`config.mk`:
```
export PLATFORM = asap7
export DESIGN_NAME = id_hazard_unit
export DESIGN_NICKNAME = d
export VERILOG_FILES = /design/src/rtl/mips_cpu_pkg.sv /design/src/rtl/id_hazard_unit_fwd_select.sv /design/src/rtl/id_hazard_unit.sv
export SDC_FILE = /design/constraint.sdc
export NUM_CORES = 1
export LEC_CHECK = 0
export BUFFER_PORTS_ARGS = -buffer_cell BUFx2_ASAP7_75t_R
export CAP_MARGIN = 20
export CORE_MARGIN = 1
export CORE_UTILIZATION = 52
export CORNER = TC
export CTS_CLUSTER_SIZE = 12
export DETAILED_ROUTE_END_ITERATION = 7
export PLACE_DENSITY = 0.94
export SETUP_SLACK_MARGIN = 40.0
export SKIP_LAST_GASP = 1
export SLEW_MARGIN = 20
export SYNTH_ARGS = -nofsm -noshare
export SYNTH_HDL_FRONTEND = slang
export SYNTH_SLANG_ARGS = --single-unit
```
`constraint.sdc`:
```
# times in ps, capacitances in fF
create_clock -name clk -period 860 [get_ports clk]
set_input_delay 0 -clock clk [delete_from_list [all_inputs] [get_ports clk]]
set_output_delay 0 -clock clk [all_outputs]
set_load 3 [all_outputs]
```
`src/rtl/mips_cpu_pkg.sv`:
```
// Shared MIPS core types: architectural register names, datapath word, and
// ID-stage hazard-unit constants.
package mips_cpu_pkg;

  typedef logic [31:0] word_t;

  typedef enum logic [4:0] {
    R0,  R1,  R2,  R3,  R4,  R5,  R6,  R7,
    R8,  R9,  R10, R11, R12, R13, R14, R15,
    R16, R17, R18, R19, R20, R21, R22, R23,
    R24, R25, R26, R27, R28, R29, R30, R31
  } reg_enum;

  // Forwarding source indices, youngest first
  localparam int unsigned FWD_EX  = 0;
  localparam int unsigned FWD_MEM = 1;
  localparam int unsigned FWD_WB  = 2;

  typedef enum logic {HL_IDLE, HL_BUSY} hilo_state_enum;

endpackage

```
`src/rtl/id_hazard_unit_fwd_select.sv`:
```
// Per-operand forwarding priority mux: youngest matching producer wins and
// reports whether its data is still pending.
module fwd_select
  import mips_cpu_pkg::*;
#(
  parameter int unsigned FWD_STAGES = 3,
  parameter int unsigned DATA_W     = 32
) (
  input  logic                         i_re,
  input  reg_enum                      i_ra,
  input  logic [DATA_W-1:0]            i_rf_rd,
  input  logic [FWD_STAGES-1:0]        i_rfwe,
  input  logic [5*FWD_STAGES-1:0]      i_rfwa,
  input  logic [DATA_W*FWD_STAGES-1:0] i_rfwd,
  input  logic [FWD_STAGES-1:0]        i_pend,
  output logic [DATA_W-1:0]            o_data,
  output logic                         o_pend
);

  always_comb begin
    o_data = i_rf_rd;
    o_pend = 1'b0;
    // Walk oldest to youngest so the youngest match overwrites the rest
    for (int i = int'(FWD_STAGES) - 1; i >= 0; i--) begin
      if (i_re && i_rfwe[i] && (i_rfwa[5*i +: 5] == i_ra) && (i_ra != R0)) begin
        o_data = i_rfwd[DATA_W*i +: DATA_W];
        o_pend = i_pend[i];
      end
    end
    if (i_ra == R0) begin
      o_data = '0;
      o_pend = 1'b0;
    end
  end

endmodule

```
`src/rtl/id_hazard_unit.sv`:
```
// Decode-stage operand forwarding with load-use and HI/LO interlocks, a
// MULT/DIV busy tracker and a saturating stall-cycle counter.
module id_hazard_unit
  import mips_cpu_pkg::*;
#(
  parameter int unsigned FWD_STAGES = 3,
  parameter int unsigned DATA_W     = $bits(word_t),
  parameter int unsigned MUL_LAT    = 4,
  parameter int unsigned DIV_LAT    = 32,
  parameter int unsigned CNT_W      = 16
) (
  input  logic                         clk,
  input  logic                         rst_n,
  input  logic                         id_valid,
  input  logic                         id_flush,
  input  logic                         id_re1,
  input  logic                         id_re2,
  input  reg_enum                      id_ra1,
  input  reg_enum                      id_ra2,
  input  logic [DATA_W-1:0]            rf_rd1,
  input  logic [DATA_W-1:0]            rf_rd2,
  input  logic [FWD_STAGES-1:0]        fwd_rfwe,
  input  logic [5*FWD_STAGES-1:0]      fwd_rfwa,
  input  logic [DATA_W*FWD_STAGES-1:0] fwd_rfwd,
  input  logic [FWD_STAGES-1:0]        fwd_pend,
  input  logic                         id_hilo_rd,
  input  logic                         id_muldiv,
  input  logic                         id_is_div,
  output logic [DATA_W-1:0]            id_src1,
  output logic [DATA_W-1:0]            id_src2,
  output logic                         id_stall,
  output logic                         id_fire,
  output logic                         hilo_busy,
  output logic                         hilo_done,
  output logic [CNT_W-1:0]             stall_cnt
);

  localparam int unsigned LAT_W = $clog2(DIV_LAT + 1);
  localparam logic [LAT_W-1:0] MUL_LOAD = LAT_W'(MUL_LAT - 1);
  localparam logic [LAT_W-1:0] DIV_LOAD = LAT_W'(DIV_LAT - 1);

  logic           w_pend1;
  logic           w_pend2;
  logic           w_lu_stall;
  logic           w_hl_stall;
  hilo_state_enum r_state;
  hilo_state_enum w_state_nxt;
  logic [LAT_W-1:0] r_cnt;
  logic [LAT_W-1:0] w_cnt_nxt;
  logic [CNT_W-1:0] r_stall_cnt;

  fwd_select #(
    .FWD_STAGES(FWD_STAGES),
    .DATA_W    (DATA_W)
  ) u_fwd1 (
    .i_re   (id_re1),
    .i_ra   (id_ra1),
    .i_rf_rd(rf_rd1),
    .i_rfwe (fwd_rfwe),
    .i_rfwa (fwd_rfwa),
    .i_rfwd (fwd_rfwd),
    .i_pend (fwd_pend),
    .o_data (id_src1),
    .o_pend (w_pend1)
  );

  fwd_select #(
    .FWD_STAGES(FWD_STAGES),
    .DATA_W    (DATA_W)
  ) u_fwd2 (
    .i_re   (id_re2),
    .i_ra   (id_ra2),
    .i_rf_rd(rf_rd2),
    .i_rfwe (fwd_rfwe),
    .i_rfwa (fwd_rfwa),
    .i_rfwd (fwd_rfwd),
    .i_pend (fwd_pend),
    .o_data (id_src2),
    .o_pend (w_pend2)
  );

  assign w_lu_stall = w_pend1 | w_pend2;
  assign hilo_busy  = (r_state == HL_BUSY);
  assign w_hl_stall = hilo_busy & (id_hilo_rd | id_muldiv);
  assign id_stall   = id_valid & ~id_flush & (w_lu_stall | w_hl_stall);
  assign id_fire    = id_valid & ~id_flush & ~id_stall;
  assign stall_cnt  = r_stall_cnt;

  // cnt counts remaining busy cycles minus one; done fires when it reaches zero
  always_comb begin
    w_state_nxt = r_state;
    w_cnt_nxt   = r_cnt;
    hilo_done   = 1'b0;
    unique case (r_state)
      HL_IDLE: begin
        if (id_fire && id_muldiv) begin
          w_state_nxt = HL_BUSY;
          w_cnt_nxt   = id_is_div ? DIV_LOAD : MUL_LOAD;
        end
      end
      HL_BUSY: begin
        if (r_cnt == '0) begin
          w_state_nxt = HL_IDLE;
          hilo_done   = 1'b1;
        end else begin
          w_cnt_nxt = r_cnt - 1'b1;
        end
      end
    endcase
  end

  always_ff @(posedge clk or negedge rst_n) begin
    if (!rst_n) begin
      r_state <= HL_IDLE;
      r_cnt   <= '0;
    end else begin
      r_state <= w_state_nxt;
      r_cnt   <= w_cnt_nxt;
    end
  end

  always_ff @(posedge clk or negedge rst_n) begin
    if (!rst_n) begin
      r_stall_cnt <= '0;
    end else if (id_stall && (r_stall_cnt != '1)) begin
      r_stall_cnt <= r_stall_cnt + 1'b1;
    end
  end

endmodule

```
`asap7_excerpts/config.mk`:
```
# Excerpt of asap7/config.mk
# The design's config.mk overrides what is set with ?=.
export DONT_USE_CELLS          = *x1p*_ASAP7* *xp*_ASAP7*
export DONT_USE_CELLS          += SDF* ICG*
export MIN_ROUTING_LAYER       ?= M2
export MIN_CLK_ROUTING_LAYER   ?= M4
export MAX_ROUTING_LAYER       ?= M7
```
`asap7_excerpts/tech.lef`:
```
# Excerpt of asap7/lef/asap7_tech_1x_201209.lef
LAYER M2
  TYPE ROUTING ;
  DIRECTION HORIZONTAL ;
  WIDTH 0.018 ;
  PITCH 0.045 0.036 ;
END M2
LAYER M3
  TYPE ROUTING ;
  DIRECTION VERTICAL ;
  PITCH 0.036 ;
  WIDTH 0.018 ;
END M3
LAYER M4
  TYPE ROUTING ;
  DIRECTION HORIZONTAL ;
  PITCH 0.048 ;
  WIDTH 0.024 ;
END M4
LAYER M5
  TYPE ROUTING ;
  DIRECTION VERTICAL ;
  PITCH 0.048 ;
  WIDTH 0.024 ;
END M5
LAYER M6
  TYPE ROUTING ;
  DIRECTION HORIZONTAL ;
  PITCH 0.064 ;
  WIDTH 0.032 ;
END M6
LAYER M7
  TYPE ROUTING ;
  DIRECTION VERTICAL ;
  PITCH 0.064 ;
  WIDTH 0.032 ;
  TYPE ROUTING ;
  DIRECTION VERTICAL ;
END M7
# Excerpt of asap7/lef/asap7sc7p5t_28_R_1x_220121a.lef
SITE asap7sc7p5t
  CLASS CORE ;
  SIZE 0.054 BY 0.270 ;
END asap7sc7p5t
```
`asap7_excerpts/setRC.tcl`:
```
# Excerpt of asap7/setRC.tcl
# kohm/um and fF/um, for estimates until the routed wires are extracted.
set_layer_rc -layer M2 -resistance 4.62311E-02 -capacitance 1.84542E-01
set_layer_rc -layer M3 -resistance 3.63251E-02 -capacitance 1.53955E-01
set_layer_rc -layer M4 -resistance 2.03083E-02 -capacitance 1.89434E-01
set_layer_rc -layer M5 -resistance 1.93005E-02 -capacitance 1.71593E-01
set_layer_rc -layer M6 -resistance 1.18619E-02 -capacitance 1.76146E-01
set_layer_rc -layer M7 -resistance 1.25311E-02 -capacitance 1.47030E-01
set_wire_rc -signal -resistance 3.23151E-02 -capacitance 1.73323E-01
set_wire_rc -clock -resistance 5.13971E-02 -capacitance 1.44549E-01
```
`asap7_excerpts/cells.lib`:
```
/* Excerpt of the cell library that the flow read, with its values unchanged. It holds, for a
   selection of cell families, the type with the most total area after synthesis (run 1). Some cells
   of the worst setup path after layout (run 1) are included. Some of that path's arcs have their
   delay table, with only the index points near the path's slews and loads. The other tables are
   samples, cut to their first index points. Units and nominal conditions, the same in each file,
   are given once. Other cells, attributes and tables are omitted. */
/* asap7/lib/NLDM/asap7sc7p5t_AO_RVT_TT_nldm_211120.lib.gz */
library (asap7sc7p5t_AO_RVT_TT_nldm_211120) {
  delay_model : table_lookup;
  capacitive_load_unit (1,ff);
  leakage_power_unit : "1pW";
  time_unit : "1ps";
  voltage_unit : "1V";
  nom_temperature : 25;
  nom_voltage : 0.7;
  operating_conditions (PVT_0P7V_25C) {
    process : 1;
    temperature : 25;
    voltage : 0.7;
  }
  cell (AO21x1_ASAP7_75t_R) {
    area : 0.08748;
    leakage_power () {
      value : 121.333;
    }
    pin (Y) {
      direction : output;
      function : "(A1 * A2) + (B)";
    }
    pin (A1) {
      direction : input;
      capacitance : 0.556025;
    }
    pin (A2) {
      direction : input;
      capacitance : 0.57002;
    }
    pin (B) {
      direction : input;
      capacitance : 0.570737;
    }
  }
}
/* asap7/lib/NLDM/asap7sc7p5t_INVBUF_RVT_TT_nldm_220122.lib.gz */
library (asap7sc7p5t_INVBUF_RVT_TT_nldm_211120) {
  lu_table_template (delay_template_7x7_x1) {
    variable_1 : input_net_transition;
    variable_2 : total_output_net_capacitance;
  }
  cell (BUFx2_ASAP7_75t_R) {
    area : 0.0729;
    pin (Y) {
      direction : output;
      function : "A";
      timing () {
        related_pin : "A";
        timing_sense : positive_unate;
        timing_type : combinational;
        cell_fall (delay_template_7x7_x1) {
          index_1 ("5, 10");
          index_2 ("1.44, 2.88, 5.76");
          values ( \
            "18.469, 21.5177, 26.7805", \
            "20.1543, 23.2247, 28.4881" \
          );
        }
      }
    }
    pin (A) {
      direction : input;
      capacitance : 0.534279;
    }
  }
}
/* asap7/lib/NLDM/asap7sc7p5t_OA_RVT_TT_nldm_211120.lib.gz */
library (asap7sc7p5t_OA_RVT_TT_nldm_211120) {
  lu_table_template (delay_template_7x7_x1) {
    variable_1 : input_net_transition;
    variable_2 : total_output_net_capacitance;
  }
  cell (OA211x2_ASAP7_75t_R) {
    area : 0.11664;
    leakage_power () {
      value : 158.446;
    }
    pin (Y) {
      direction : output;
      function : "(A1 * B * C) + (A2 * B * C)";
    }
    pin (A1) {
      direction : input;
      capacitance : 0.488092;
    }
    pin (A2) {
      direction : input;
      capacitance : 0.516908;
    }
    pin (B) {
      direction : input;
      capacitance : 0.393812;
    }
    pin (C) {
      direction : input;
      capacitance : 0.404454;
    }
  }
  cell (OA21x2_ASAP7_75t_R) {
    area : 0.10206;
    pin (Y) {
      direction : output;
      function : "(A1 * B) + (A2 * B)";
      timing () {
        related_pin : "A2";
        timing_sense : positive_unate;
        timing_type : combinational;
        cell_rise (delay_template_7x7_x1) {
          index_1 ("10, 20, 40");
          index_2 ("1.44, 2.88");
          values ( \
            "21.9589, 25.6327", \
            "25.0815, 28.7889", \
            "30.4579, 34.2161" \
          );
        }
      }
    }
    pin (A1) {
      direction : input;
      capacitance : 0.554684;
    }
    pin (A2) {
      direction : input;
      capacitance : 0.584891;
    }
    pin (B) {
      direction : input;
      capacitance : 0.572654;
    }
  }
}
/* asap7/lib/NLDM/asap7sc7p5t_SEQ_RVT_TT_nldm_220123.lib */
library (asap7sc7p5t_SEQ_RVT_TT_nldm_220123) {
  power_lut_template (passive_power_template_7x1) {
    variable_1 : input_transition_time;
  }
  cell (DFFASRHQNx1_ASAP7_75t_R) {
    area : 0.37908;
    leakage_power () {
      value : 288.555;
    }
    pin (QN) {
      direction : output;
      function : "IQN";
    }
    pin (CLK) {
      direction : input;
      capacitance : 0.462899;
      internal_power () {
        when : "(!D * !RESETN * !SETN * !QN)";
        rise_power (passive_power_template_7x1) {
          index_1 ("5, 10, 20");
          values ( \
            "0.267014, 0.264108, 0.259228" \
          );
        }
      }
    }
    pin (D) {
      direction : input;
      capacitance : 0.561679;
    }
    pin (RESETN) {
      direction : input;
      capacitance : 0.73979;
    }
    pin (SETN) {
      direction : input;
      capacitance : 1.07945;
    }
    ff (IQN,IQNN) {
      clear : "!SETN";
      clocked_on : "CLK";
      next_state : "!D";
      preset : "!RESETN";
    }
  }
}
/* asap7/lib/NLDM/asap7sc7p5t_SIMPLE_RVT_TT_nldm_211120.lib.gz */
library (asap7sc7p5t_SIMPLE_RVT_TT_nldm_211120) {
  lu_table_template (delay_template_7x7_x1) {
    variable_1 : input_net_transition;
    variable_2 : total_output_net_capacitance;
  }
  power_lut_template (power_template_7x7_x1) {
    variable_1 : input_transition_time;
    variable_2 : total_output_net_capacitance;
  }
  cell (AND2x2_ASAP7_75t_R) {
    area : 0.08748;
    leakage_power () {
      value : 149.786;
    }
    pin (Y) {
      direction : output;
      function : "(A * B)";
      internal_power () {
        related_pin : "B";
        rise_power (power_template_7x7_x1) {
          index_1 ("5, 10");
          index_2 ("1.44, 2.88");
          values ( \
            "0.175097, 0.183024", \
            "0.171715, 0.179555" \
          );
        }
      }
    }
    pin (A) {
      direction : input;
      capacitance : 0.483326;
    }
    pin (B) {
      direction : input;
      capacitance : 0.526322;
    }
  }
  cell (AND2x4_ASAP7_75t_R) {
    area : 0.1458;
    pin (Y) {
      direction : output;
      function : "(A * B)";
      timing () {
        related_pin : "B";
        timing_sense : positive_unate;
        timing_type : combinational;
        cell_fall (delay_template_7x7_x1) {
          index_1 ("80, 160, 320");
          index_2 ("2.88, 5.76");
          values ( \
            "38.7101, 42.114", \
            "51.1006, 54.7865", \
            "68.4431, 72.7594" \
          );
        }
      }
    }
    pin (A) {
      direction : input;
      capacitance : 1.02282;
    }
    pin (B) {
      direction : input;
      capacitance : 0.986417;
    }
  }
  cell (AND3x1_ASAP7_75t_R) {
    area : 0.08748;
    pin (Y) {
      direction : output;
      function : "(A * B * C)";
      timing () {
        related_pin : "B";
        timing_sense : positive_unate;
        timing_type : combinational;
        cell_rise (delay_template_7x7_x1) {
          index_1 ("80, 160, 320");
          index_2 ("0.72, 1.44");
          values ( \
            "36.0929, 39.9638", \
            "44.0733, 48.1499", \
            "55.2132, 59.7234" \
          );
        }
      }
    }
    pin (A) {
      direction : input;
      capacitance : 0.589755;
    }
    pin (B) {
      direction : input;
      capacitance : 0.553015;
    }
    pin (C) {
      direction : input;
      capacitance : 0.55229;
    }
  }
  cell (NAND3x1_ASAP7_75t_R) {
    area : 0.16038;
    pin (Y) {
      direction : output;
      function : "(!A) + (!B) + (!C)";
      timing () {
        related_pin : "A";
        timing_sense : negative_unate;
        timing_type : combinational;
        cell_rise (delay_template_7x7_x1) {
          index_1 ("10, 20");
          index_2 ("11.52, 23.04");
          values ( \
            "55.0743, 100.603", \
            "58.6012, 104.261" \
          );
        }
      }
    }
    pin (A) {
      direction : input;
      capacitance : 1.29358;
    }
    pin (B) {
      direction : input;
      capacitance : 1.26033;
    }
    pin (C) {
      direction : input;
      capacitance : 1.208;
    }
  }
  cell (OR5x1_ASAP7_75t_R) {
    area : 0.11664;
    pin (Y) {
      direction : output;
      function : "(A) + (B) + (C) + (D) + (E)";
      timing () {
        related_pin : "D";
        timing_sense : positive_unate;
        timing_type : combinational;
        cell_fall (delay_template_7x7_x1) {
          index_1 ("20, 40, 80");
          index_2 ("23.04, 46.08");
          values ( \
            "130.219, 205.047", \
            "133.757, 208.621", \
            "139.736, 214.59" \
          );
        }
      }
    }
    pin (A) {
      direction : input;
      capacitance : 0.516661;
    }
    pin (B) {
      direction : input;
      capacitance : 0.469667;
    }
    pin (C) {
      direction : input;
      capacitance : 0.468006;
    }
    pin (D) {
      direction : input;
      capacitance : 0.468636;
    }
    pin (E) {
      direction : input;
      capacitance : 0.505944;
    }
  }
}
```
# Cells and area after synthesis (run 1), for the excerpt's cell types
[synth_cell_usage]
columns = ["lib_cell", "n", "area_um2"]
rows = [
  ["AND2x2", 139, 12.160],
  ["DFFASRHQNx1", 23, 8.719],
  ["AO21x1", 98, 8.573],
  ["OA211x2", 66, 7.698],
  ["OA21x2", 41, 4.184],
  ["BUFx2", 43, 3.135],
  ["AND3x1", 16, 1.400],
  ["NAND3x1", 4, 0.642],
  ["OR5x1", 3, 0.350],
  ["AND2x4", 2, 0.292],
  ["types not in the excerpt (20)", 196, 19.989],
  ["total", 631, 67.141],
]

# Cell delays on the worst setup path of the routed design (run 1)
# Loads are pin plus wire capacitance. Wire resistance can move a delay away from a plain table lookup.
[layout_launch]
path_type = "input port to output port"
port_arrival_ps = 0.0
[layout_path_arcs]
columns = ["lib_cell", "pins", "edges", "wire_delay_in_ps", "in_slew_ps", "load_cap_fF", "arc_delay_ps", "out_arrival_ps"]
rows = [
  ["BUFx2", "A->Y", "fall->fall", 0.0, 0.1, 4.30, 22.1, 22.1],
  ["OR5x1", "D->Y", "fall->fall", 0.4, 20.1, 24.69, 130.8, 153.4],
  ["AND2x4", "B->Y", "fall->fall", 3.5, 189.5, 5.36, 57.4, 214.3],
  ["NAND3x1", "A->Y", "fall->rise", 0.4, 19.7, 22.45, 98.6, 313.3],
  ["AND3x1", "B->Y", "rise->rise", 9.2, 223.2, 0.62, 47.9, 370.4],
  ["OA21x2", "A2->Y", "rise->rise", 0.0, 16.0, 2.32, 26.0, 396.4],
  ["OA21x2", "A1->Y", "rise->rise", 0.2, 19.2, 14.54, 52.5, 449.1],
  ["BUFx2", "A->Y", "rise->rise", 1.4, 72.2, 3.32, 37.8, 488.3],
]
[layout_path_end]
t_arrival_ps = 488.7
t_required_ps = 860.0
setup_slack_ps = 371.3

==> results.yml, run 1 <==
outcome:
  outcome: "complete, but fails checks"
  violations: "hold timing"
power:
  swShare: 0.403
  power.clock.fraction: 0.078
  internal_power_mw: 0.134
  p_leak_nw: 79.8
  p_seq_frac: 0.291
  p_per_area_nw_per_um2: 2550
  combPwrFrac: 0.631
  p_switching_mw: 0.0906
  peakVddDrop_mv: 3.68
global_routing:
  grt_max_degree: 35
  grt_overflow_total: 0
  grt_pass1_wl_um: 3290
  grt_pass1_vias: 6790
  grtUsageTotal: 0.143
timing:
  max_freq_mhz: 2050
  final.period_utilization: 0.568
  hold_viol_final: 2
  slew_headroom: 0.255
  setup_violations: 0
  finalHoldWorstSlack_ps: -0.0635
  rsz0062_at_grt: "no"
  slew_violations: 0
  tns_ps: 0
  finalClockSkew_ps: 3.57
  period_needed_ps: 489
  tightest_slew_ps: 239
detailed_routing:
  antenna_left: 0
  wl_um: 2200
  vias: 7095
  dr.pass1.iters: 3
  drc: 0
  wl_m3_um: 1000
  drtIter0Drc: 115
  wl_m2_um: 642
  dr_wl_m4_um: 364
  wl_per_cell_um: 2.24
  viasPerCell: 7.23
clocking:
  cts_max_path_buffers: 2
  postCtsResizedCells: 0
  clk_pin_slew_ps: 27
  htree_levels: 1
  numCtsBuffers: 3
  root_buffer: "BUFx4"
  cts.sinks: 23
  cts_setup_buffers: 0
  cts_tree: "done"
  clk_latency_ps: 55
placement:
  routabilityCongestion: 0.619
  dp_hpwl_um: 1820
  io_buffer_count: 283
min_path:
  hold_class: "in2async"
cells_and_area:
  antenna_cells: 0
  area.growth.synth_to_final_pct: 31.5
  drive_gt1_frac: 0.719
  layout.nets: 1101
critical_path:
  cp-end-kind: "output port"
  cp_data_required_time_ps: 860
  crit_chain: "BUFx2, OR5x1, AND2x4, NAND3x1, AND3x1, OA21x2, OA21x2, BUFx2"
  worstPathArrival_ps: 489
  crit_slowest_cell: "OR5x1"
  slowest_delay_ps: 131
  critPathKind: "in2out"
  crit_fanout: 33
  startpoint_type: "primary input"
die:
  design.die.area_um2: 179
  fp.dieH_um: 13.4
  io_pins: 284
  dieWidth_um: 13.4
  rows: 41
  coreArea_um2: 125
  start_util: 0.537
logic_synthesis:
  ys_warn_count: 1
  synthesis.area_um2: 67.1
  synth.avg_cell_area_um2: 0.106
  yosysSeqAreaShare: 0.130
  ys_ff_latch: 23
  syn_inst: 631
  ys_types: 30
job:
  maxCapViolCount: 0
==> final timing paths <==
kind / depth (start not counted) / slack [ps] / endpoint / start
min: 4 / -0.06 / stall_cnt[4]$_DFFE_PN0P_ / rst_n
max: 8 / 371 / id_stall / id_ra2[0]
max reg2reg: 7 / 443 / stall_cnt[11]$_DFFE_PN0P_ / stall_cnt[3]$_DFFE_PN0P_
max in group asynchronous: 4 / 833 / stall_cnt[12]$_DFFE_PN0P_ / rst_n
min in group clk: 3 / 1 / r_cnt[4]$_DFFE_PN0P_ / id_is_div
min reg2reg: 1 / 61 / stall_cnt[7]$_DFFE_PN0P_ / stall_cnt[7]$_DFFE_PN0P_
==> layer usage <==
layer | share of wire | up-vias | global-route usage
M3 | 0.45 | 718 | 0.283
M7 | 0 | - | 0
M1 | - | 2677 | -
M6 | 0 | 0 | 0
M4 | 0.17 | 193 | 0.0718
M5 | 0.087 | 0 | 0.0693
M2 | 0.29 | 3507 | 0.282
==> placed cells by master, fill, tap and decap left out, drive strengths merged <==
cell | Yosys | final
OR5 | 3 | 3
OR2 | 66 | 66
OR4 | 5 | 5
OAI21 | 1 | 1
NOR2 | 9 | 9
XOR2 | 2 | 2
OA21 | 41 | 41
INV | 28 | 29
AND3 | 19 | 19
OA211 | 66 | 66
BUF | 48 | 294
NAND3 | 4 | 4
XNOR2 | 41 | 41
OR3 | 6 | 6
AOI21 | 6 | 6
AND4 | 13 | 13
AO32 | 2 | 2
AO21 | 98 | 98
AND5 | 1 | 1
DFFASRHQN | 23 | 23
TIEHI | 1 | 23
AND2 | 141 | 141
NAND2 | 7 | 7
==> what timing repair did <==
item / in CTS / in global routing
endpoints found under the hold margin: 27 / 0
hold buffers: 7 / 0
endpoints found under the setup margin: 0 / 0
==> per-stage QoR <==
step / std cells / total power, mW / setup slack [ps] / instance area [um^2] / utilization
global placement: 971 / 0.206 / 328 / 87.4 / 0.700
floorplan: 653 / 0.164 / 476 / 68.1 / -
global route: 982 / 0.232 / 354 / 88.3 / 0.707
finish: 982 / 0.225 / 371 / 88.3 / 0.707
detailed placement: 971 / 0.208 / 319 / 87.4 / 0.700
CTS: 982 / 0.225 / 379 / 88.3 / 0.707
==> critical path: cells and delay by family <==
| kind | cells | cell delay, ps |
|---|---|---|
| simple gates | 4 | 335 |
| compound gates | 2 | 78 |
| buf+inv | 2 | 60 |
==> power by group through the flow <==
stage          clock network (mW)  logic [mW]  registers, mW
2_1_floorplan                   0       0.101         0.0630
3_3_place_gp                    0       0.139         0.0662
3_5_place_dp                    0       0.141         0.0664
4_1_cts                    0.0174       0.142         0.0656
5_1_grt                    0.0183       0.147         0.0668
6_report                   0.0174       0.142         0.0655
==> sequential cells by signal, indices dropped and copies added, names as in the netlist <==
| register | flops |
|---|---|
| stall_cnt | 16 |
| r_cnt | 6 |
| hilo_busy | 1 |
==> cell families after synthesis <==
logic type / Yosys count / synth area share
AO/OA/AOI/OAI: 214 / 0.320
XOR/XNOR: 43 / 0.105
buffers and inverters: 76 / 0.0749
flip-flops: 23 / 0.130
other: 1 / 0.000651
AND/OR/NAND/NOR: 274 / 0.370
==> cells in the mapped netlist, drive strengths merged <==
cell       instances  area share
AND5               1      0.0017
BUF               48       0.057
INV               28       0.018
AOI21              6       0.010
OA21              41       0.062
XNOR2             41        0.10
DFFASRHQN         23        0.13
OR3                6      0.0078
OR4                5      0.0076
AND2             141        0.19
XOR2               2      0.0048
TIEHI              1     0.00065
AO32               2      0.0035
OR5                3      0.0052
OAI21              1      0.0017
NOR2               9       0.012
AND4              13       0.020
AND3              19       0.025
OA211             66        0.11
NAND2              7      0.0091
AO21              98        0.13
OR2               66       0.086
NAND3              4      0.0096
==> layout make-up <==
type | instances | area (um^2)
sequential | 23 | 8.72
tap | 82 | 2.39
clock inverter | 1 | 0.0875
multi-input combinational | 531 | 53.3
inverter | 28 | 1.22
fill | 706 | 36.6
timing repair buffer | 291 | 21.2
tie | 23 | 1.01
clock buffer | 3 | 0.306
Power figures use the tool's default switching activity.
==> run 2, diff against run 1 <==
--- a/config.mk
+++ b/config.mk
@@ -8,11 +8,11 @@
 export BUFFER_PORTS_ARGS = -buffer_cell BUFx2_ASAP7_75t_R
 export CAP_MARGIN = 20
 export CORE_MARGIN = 1
-export CORE_UTILIZATION = 52
+export CORE_UTILIZATION = 48
 export CORNER = TC
 export CTS_CLUSTER_SIZE = 12
 export DETAILED_ROUTE_END_ITERATION = 7
-export PLACE_DENSITY = 0.94
+export PLACE_DENSITY = 0.88
 export SETUP_SLACK_MARGIN = 40.0
 export SKIP_LAST_GASP = 1
 export SLEW_MARGIN = 20
==> constraint.sdc (replaced) <==
# times in ps, capacitances in fF
create_clock -name clk -period 470 [get_ports clk]
set_input_delay 0 -clock clk [delete_from_list [all_inputs] [get_ports clk]]
set_output_delay 0 -clock clk [all_outputs]
set_load 3 [all_outputs]
==> run 2 against run 1 <==
Effect of this change:
- the run now ends clean
- sequential share of layout area fell by 0.14 points
- die area rose by 7.1%
- total power rose by 83%
- routed wire length fell by 0.55%
- flip-flop and latch count did not move
==> results.yml, run 2 (synthesized netlist as in run 1, its figures left out) <==
outcome:
  outcome: "complete, no violations"
min_path:
  hold_class: "in2async"
global_routing:
  grt_overflow_total: 0
  grt_pass1_wl_um: 3320
  grt_pass1_vias: 6644
  grt_max_degree: 33
  grtUsageTotal: 0.134
cells_and_area:
  antenna_cells: 0
  drive_gt1_frac: 0.723
  largest_register_ffs: 16
  area.growth.synth_to_final_pct: 33.4
  fin_cells: 999
  final_area_um2: 89.6
  layout_commonest_cell: "BUFx2"
  fin_util: 0.655
  final_cell_mix: "BUFx2 (291), AND2x2 (139), AO21x1 (98), OA211x2 (66), OR2x2 (66)"
  fillers: 824
  layout.nets: 1114
detailed_routing:
  wl_um: 2190
  wl_per_cell_um: 2.19
  viasPerCell: 7.06
  drc: 0
  vias: 7051
  dr.pass1.iters: 4
  drtIter0Drc: 113
  antenna_left: 0
die:
  rows: 43
  fp.dieH_um: 13.8
  design.die.area_um2: 191
  coreArea_um2: 137
  start_util: 0.491
  io_pins: 284
  dieWidth_um: 13.8
clocking:
  cts_max_path_buffers: 2
  numCtsBuffers: 3
  clk_pin_slew_ps: 25
  cts_tree: "done"
  cts_setup_buffers: 0
  root_buffer: "BUFx4"
  cts.sinks: 23
  clk_latency_ps: 54
  htree_levels: 1
critical_path:
  startpoint_type: "flop"
  critPathKind: "reg2reg"
  rrSetupSlack_ps: 59
  cp-end-kind: "flop"
  reg2reg_depth: 7
  slowest_delay_ps: 79
  crit_slowest_cell: "DFFASRHQNx1"
  crit_chain: "OR3x1, OR4x1, OR4x1, OR4x1, OR3x1, AND4x1, XNOR2x2"
  timing.rr.start: "stall_cnt[3]$_DFFE_PN0P_"
  path_common_cell: "OR4x1"
  cp_data_required_time_ps: 508
  crit_fanout: 12
  r2r-end: "stall_cnt[8]$_DFFE_PN0P_"
  worstPathArrival_ps: 450
power:
  p_leak_nw: 82.4
  power_mw: 0.410
  p_per_area_nw_per_um2: 4580
  peakVddDrop_mv: 1.67
timing:
  period_needed_ps: 411
  hold_viol_final: 0
  layout_setup_ws_ps: 58.5
  tns_ps: 0
  slew_violations: 0
  setup_violations: 0
  slew_headroom: 0.702
  final.period_utilization: 0.875
  max_freq_mhz: 2430
  tightest_slew_ps: 95.4
  finalHoldWorstSlack_ps: 4.31
  finalClockSkew_ps: 3.82
  rsz0062_at_grt: "no"
placement:
  io_buffer_count: 283
  dp_hpwl_um: 1790
  routabilityCongestion: 0.593
  place_area_um2: 88.7
  dp_cells: 988
  place_ws_ps: 66.6
job:
  maxCapViolCount: 0
run 2: cell type report:
class,instances,area [um^2],share of cell area
sequential,23,8.72,0.0974
timing repair buffer,304,22.4,0.250
inverter,28,1.22,0.0137
multi-input combinational,531,53.3,0.596
clock buffer,4,0.379,0.00423
tie,23,1.01,0.0112
tap,86,2.51,0.0280
run 2: worst max path at each step:
stage	from	endpoint	slack, ps	cells past startpoint
after floorplan	stall_cnt[3]$_DFFE_PN0P_	stall_cnt[1]$_DFFE_PN0P_	86	8
after global placement	stall_cnt[3]$_DFFE_PN0P_	stall_cnt[11]$_DFFE_PN0P_	70	7
after detailed placement	stall_cnt[3]$_DFFE_PN0P_	stall_cnt[8]$_DFFE_PN0P_	67	7
after CTS	stall_cnt[3]$_DFFE_PN0P_	stall_cnt[8]$_DFFE_PN0P_	64	7
after global routing	stall_cnt[3]$_DFFE_PN0P_	stall_cnt[8]$_DFFE_PN0P_	52	7
final	stall_cnt[3]$_DFFE_PN0P_	stall_cnt[8]$_DFFE_PN0P_	59	7
run 2: power by group:
group | switching, mW | internal, mW | leakage (nW) | total, mW
Sequential | 0.0306 | 0.0892 | 4.29 | 0.120
Combinational | 0.116 | 0.144 | 77.7 | 0.260
Clock | 0.0171 | 0.0137 | 0.426 | 0.0308
run 2: worst max-delay path: cells and delay by family, from the launching register on:
| kind | cells | cell delay (ps) |
|---|---|---|
| simple gates | 6 | 287 |
| flops | 1 | 79 |
| xor+xnor | 1 | 29 |
run 2: layer usage:
metal / wire length [um] / vias up / part of all wire / track usage
M1: - / 2704 / - / -
M2: 669 / 3460 / 0.31 / 0.275
M3: 955 / 668 / 0.44 / 0.251
M4: 356 / 219 / 0.16 / 0.0627
M5: 208 / 0 / 0.095 / 0.0706
M6: 0 / 0 / 0 / 0
M7: 0 / - / 0 / 0
run 2: what timing repair did:
action	4_1_cts	5_1_grt
hold buffers	7	0
hold endpoints to repair	26	0
endpoints found under the setup margin	0	0
resized for setup	0	0
==> run 3, diff against run 2 <==
--- a/config.mk
+++ b/config.mk
@@ -8,11 +8,11 @@
 export BUFFER_PORTS_ARGS = -buffer_cell BUFx2_ASAP7_75t_R
 export CAP_MARGIN = 20
 export CORE_MARGIN = 1
-export CORE_UTILIZATION = 48
+export CORE_UTILIZATION = 52
 export CORNER = TC
 export CTS_CLUSTER_SIZE = 12
 export DETAILED_ROUTE_END_ITERATION = 7
-export PLACE_DENSITY = 0.88
+export PLACE_DENSITY = 0.94
 export SETUP_SLACK_MARGIN = 40.0
 export SKIP_LAST_GASP = 1
 export SLEW_MARGIN = 20
==> constraint.sdc (replaced) <==
# times in ps, capacitances in fF
create_clock -name clk -period 520 [get_ports clk]
set_input_delay 0 -clock clk [delete_from_list [all_inputs] [get_ports clk]]
set_output_delay 0 -clock clk [all_outputs]
set_load 3 [all_outputs]
==> run 3 against run 2 <==
Effect of this change:
- routed wire length fell by 1.5%
- flip-flop and latch count did not move
- sequential share of layout area barely moved
- first-iteration DRC count fell by 4.4%
- worst setup slack improved by 51 ps
- final cell count fell by 0.60%
- global-route usage rose by 0.74 points
- fmax rose by 0.14%
- die area fell by 6.6%
==> results.yml, run 3 (synthesized netlist as in run 1, its figures left out) <==
outcome:
  outcome: "complete, no violations"
timing:
  slew_headroom: 0.254
  layout_setup_ws_ps: 109
  tns_ps: 0
  slew_violations: 0
  finalClockSkew_ps: 3.63
  setup_violations: 0
  hold_viol_final: 0
  rsz0062_at_grt: "no"
  period_needed_ps: 411
  final.period_utilization: 0.790
  max_freq_mhz: 2430
  tightest_slew_ps: 239
  finalHoldWorstSlack_ps: 3.97
critical_path:
  startpoint_type: "flop"
  timing.rr.start: "stall_cnt[3]$_DFFE_PN0P_"
  worstPathArrival_ps: 448
  critPathLaunch: "stall_cnt[3]$_DFFE_PN0P_"
  critPathKind: "reg2reg"
  cp-end-kind: "flop"
  cp_data_required_time_ps: 558
  crit_fanout: 4
detailed_routing:
  vias: 7034
  wl_m2_um: 634
  wl_per_cell_um: 2.17
  dr_wl_m4_um: 387
  wl_m3_um: 934
  viasPerCell: 7.08
  drtIter0Drc: 108
  drc: 0
  antenna_left: 0
  wl_um: 2160
  dr.pass1.iters: 3
power:
  p_leak_nw: 81.9
  p_per_area_nw_per_um2: 4140
  peakVddDrop_mv: 4.17
cells_and_area:
  final_cell_mix: "BUFx2 (292), AND2x2 (139), AO21x1 (98), OA211x2 (66), OR2x2 (66)"
  layout_commonest_cell: "BUFx2"
  drive_gt1_frac: 0.722
  layout.nets: 1112
  fillers: 716
  area.growth.synth_to_final_pct: 32.9
  multi_input_area_um2: 53.3
  antenna_cells: 0
  largest_register_ffs: 16
  regArea_um2: 8.72
  final_area_um2: 89.2
global_routing:
  grt_pass1_wl_um: 3260
  grt_pass1_vias: 6591
  grtUsageTotal: 0.141
  grt_max_degree: 34
  grt_overflow_total: 0
placement:
  dp_hpwl_um: 1780
  place_area_um2: 88.3
  io_buffer_count: 283
  place_ws_ps: 116
  routabilityCongestion: 0.613
clocking:
  postCtsResizedCells: 0
  htree_levels: 1
  root_buffer: "BUFx4"
  clk_latency_ps: 53
  cts_tree: "done"
  cts.sinks: 23
  numCtsBuffers: 3
  cts_setup_buffers: 0
  cts_max_path_buffers: 2
  clk_pin_slew_ps: 24
die:
  io_pins: 284
  rows: 41
  dieWidth_um: 13.4
  fp.dieH_um: 13.4
  start_util: 0.537
  coreArea_um2: 125
  design.die.area_um2: 179
min_path:
  hold_class: "in2reg"
  hold_path.startpoint: "id_is_div"
job:
  maxCapViolCount: 0
## run 3: through the flow
stage | util | cells | total power, mW
final | 0.714 | 993 | 0.370
after global placement | 0.707 | 981 | 0.339
after CTS | 0.714 | 993 | 0.370
after global routing | 0.714 | 993 | 0.383
after floorplan | - | 653 | 0.271
after detailed placement | 0.707 | 981 | 0.343
## run 3: worst paths after layout
check	cells after the start	endpoint	slack [ps]
min	3	r_cnt[4]$_DFFE_PN0P_	4
max reg2reg	9	stall_cnt[14]$_DFFE_PN0P_	109
max in group asynchronous	4	stall_cnt[10]$_DFFE_PN0P_	492
min in group asynchronous	4	r_cnt[2]$_DFFE_PN0P_	4
min reg2reg	1	r_cnt[5]$_DFFE_PN0P_	60
max	9	stall_cnt[14]$_DFFE_PN0P_	109
## run 3: report_power, final
part           total [mW]  switching, mW  internal [mW]
logic               0.234          0.104          0.130
clock network      0.0271         0.0147         0.0124
registers           0.108         0.0278         0.0807
## run 3: timing repair
item / in CTS / in global routing
setup endpoints to repair: 0 / 0
endpoints found under the hold margin: 26 / 0
hold buffers: 8 / 0
## run 3: layout make-up
class	instances	area share
Sequential cell	23	0.0977
Timing Repair Buffer	302	0.248
Inverter	28	0.0137
Tap cell	82	0.0268
Multi-Input combinational cell	531	0.598
Tie cell	23	0.0113
Clock buffer	4	0.00425
## run 3: critical path: stages (launching register included)
cell and delay [ps]:
DFFASRHQNx1 78, OR3x1 41, OR4x1 47, OR4x1 49, OR4x1 52, OR2x2 29, OR5x1 46, BUFx2 22
AOI21x1 11, BUFx2 20
## run 3: metal layers
metal  global-route usage  vias up  part of all wire
M1                      -     2702                 -
M2                  0.294     3446              0.29
M3                  0.263      690              0.43
M4                 0.0718      196              0.18
M5                 0.0693        0             0.093
M6                      0        0                 0
M7                      0        -                 0
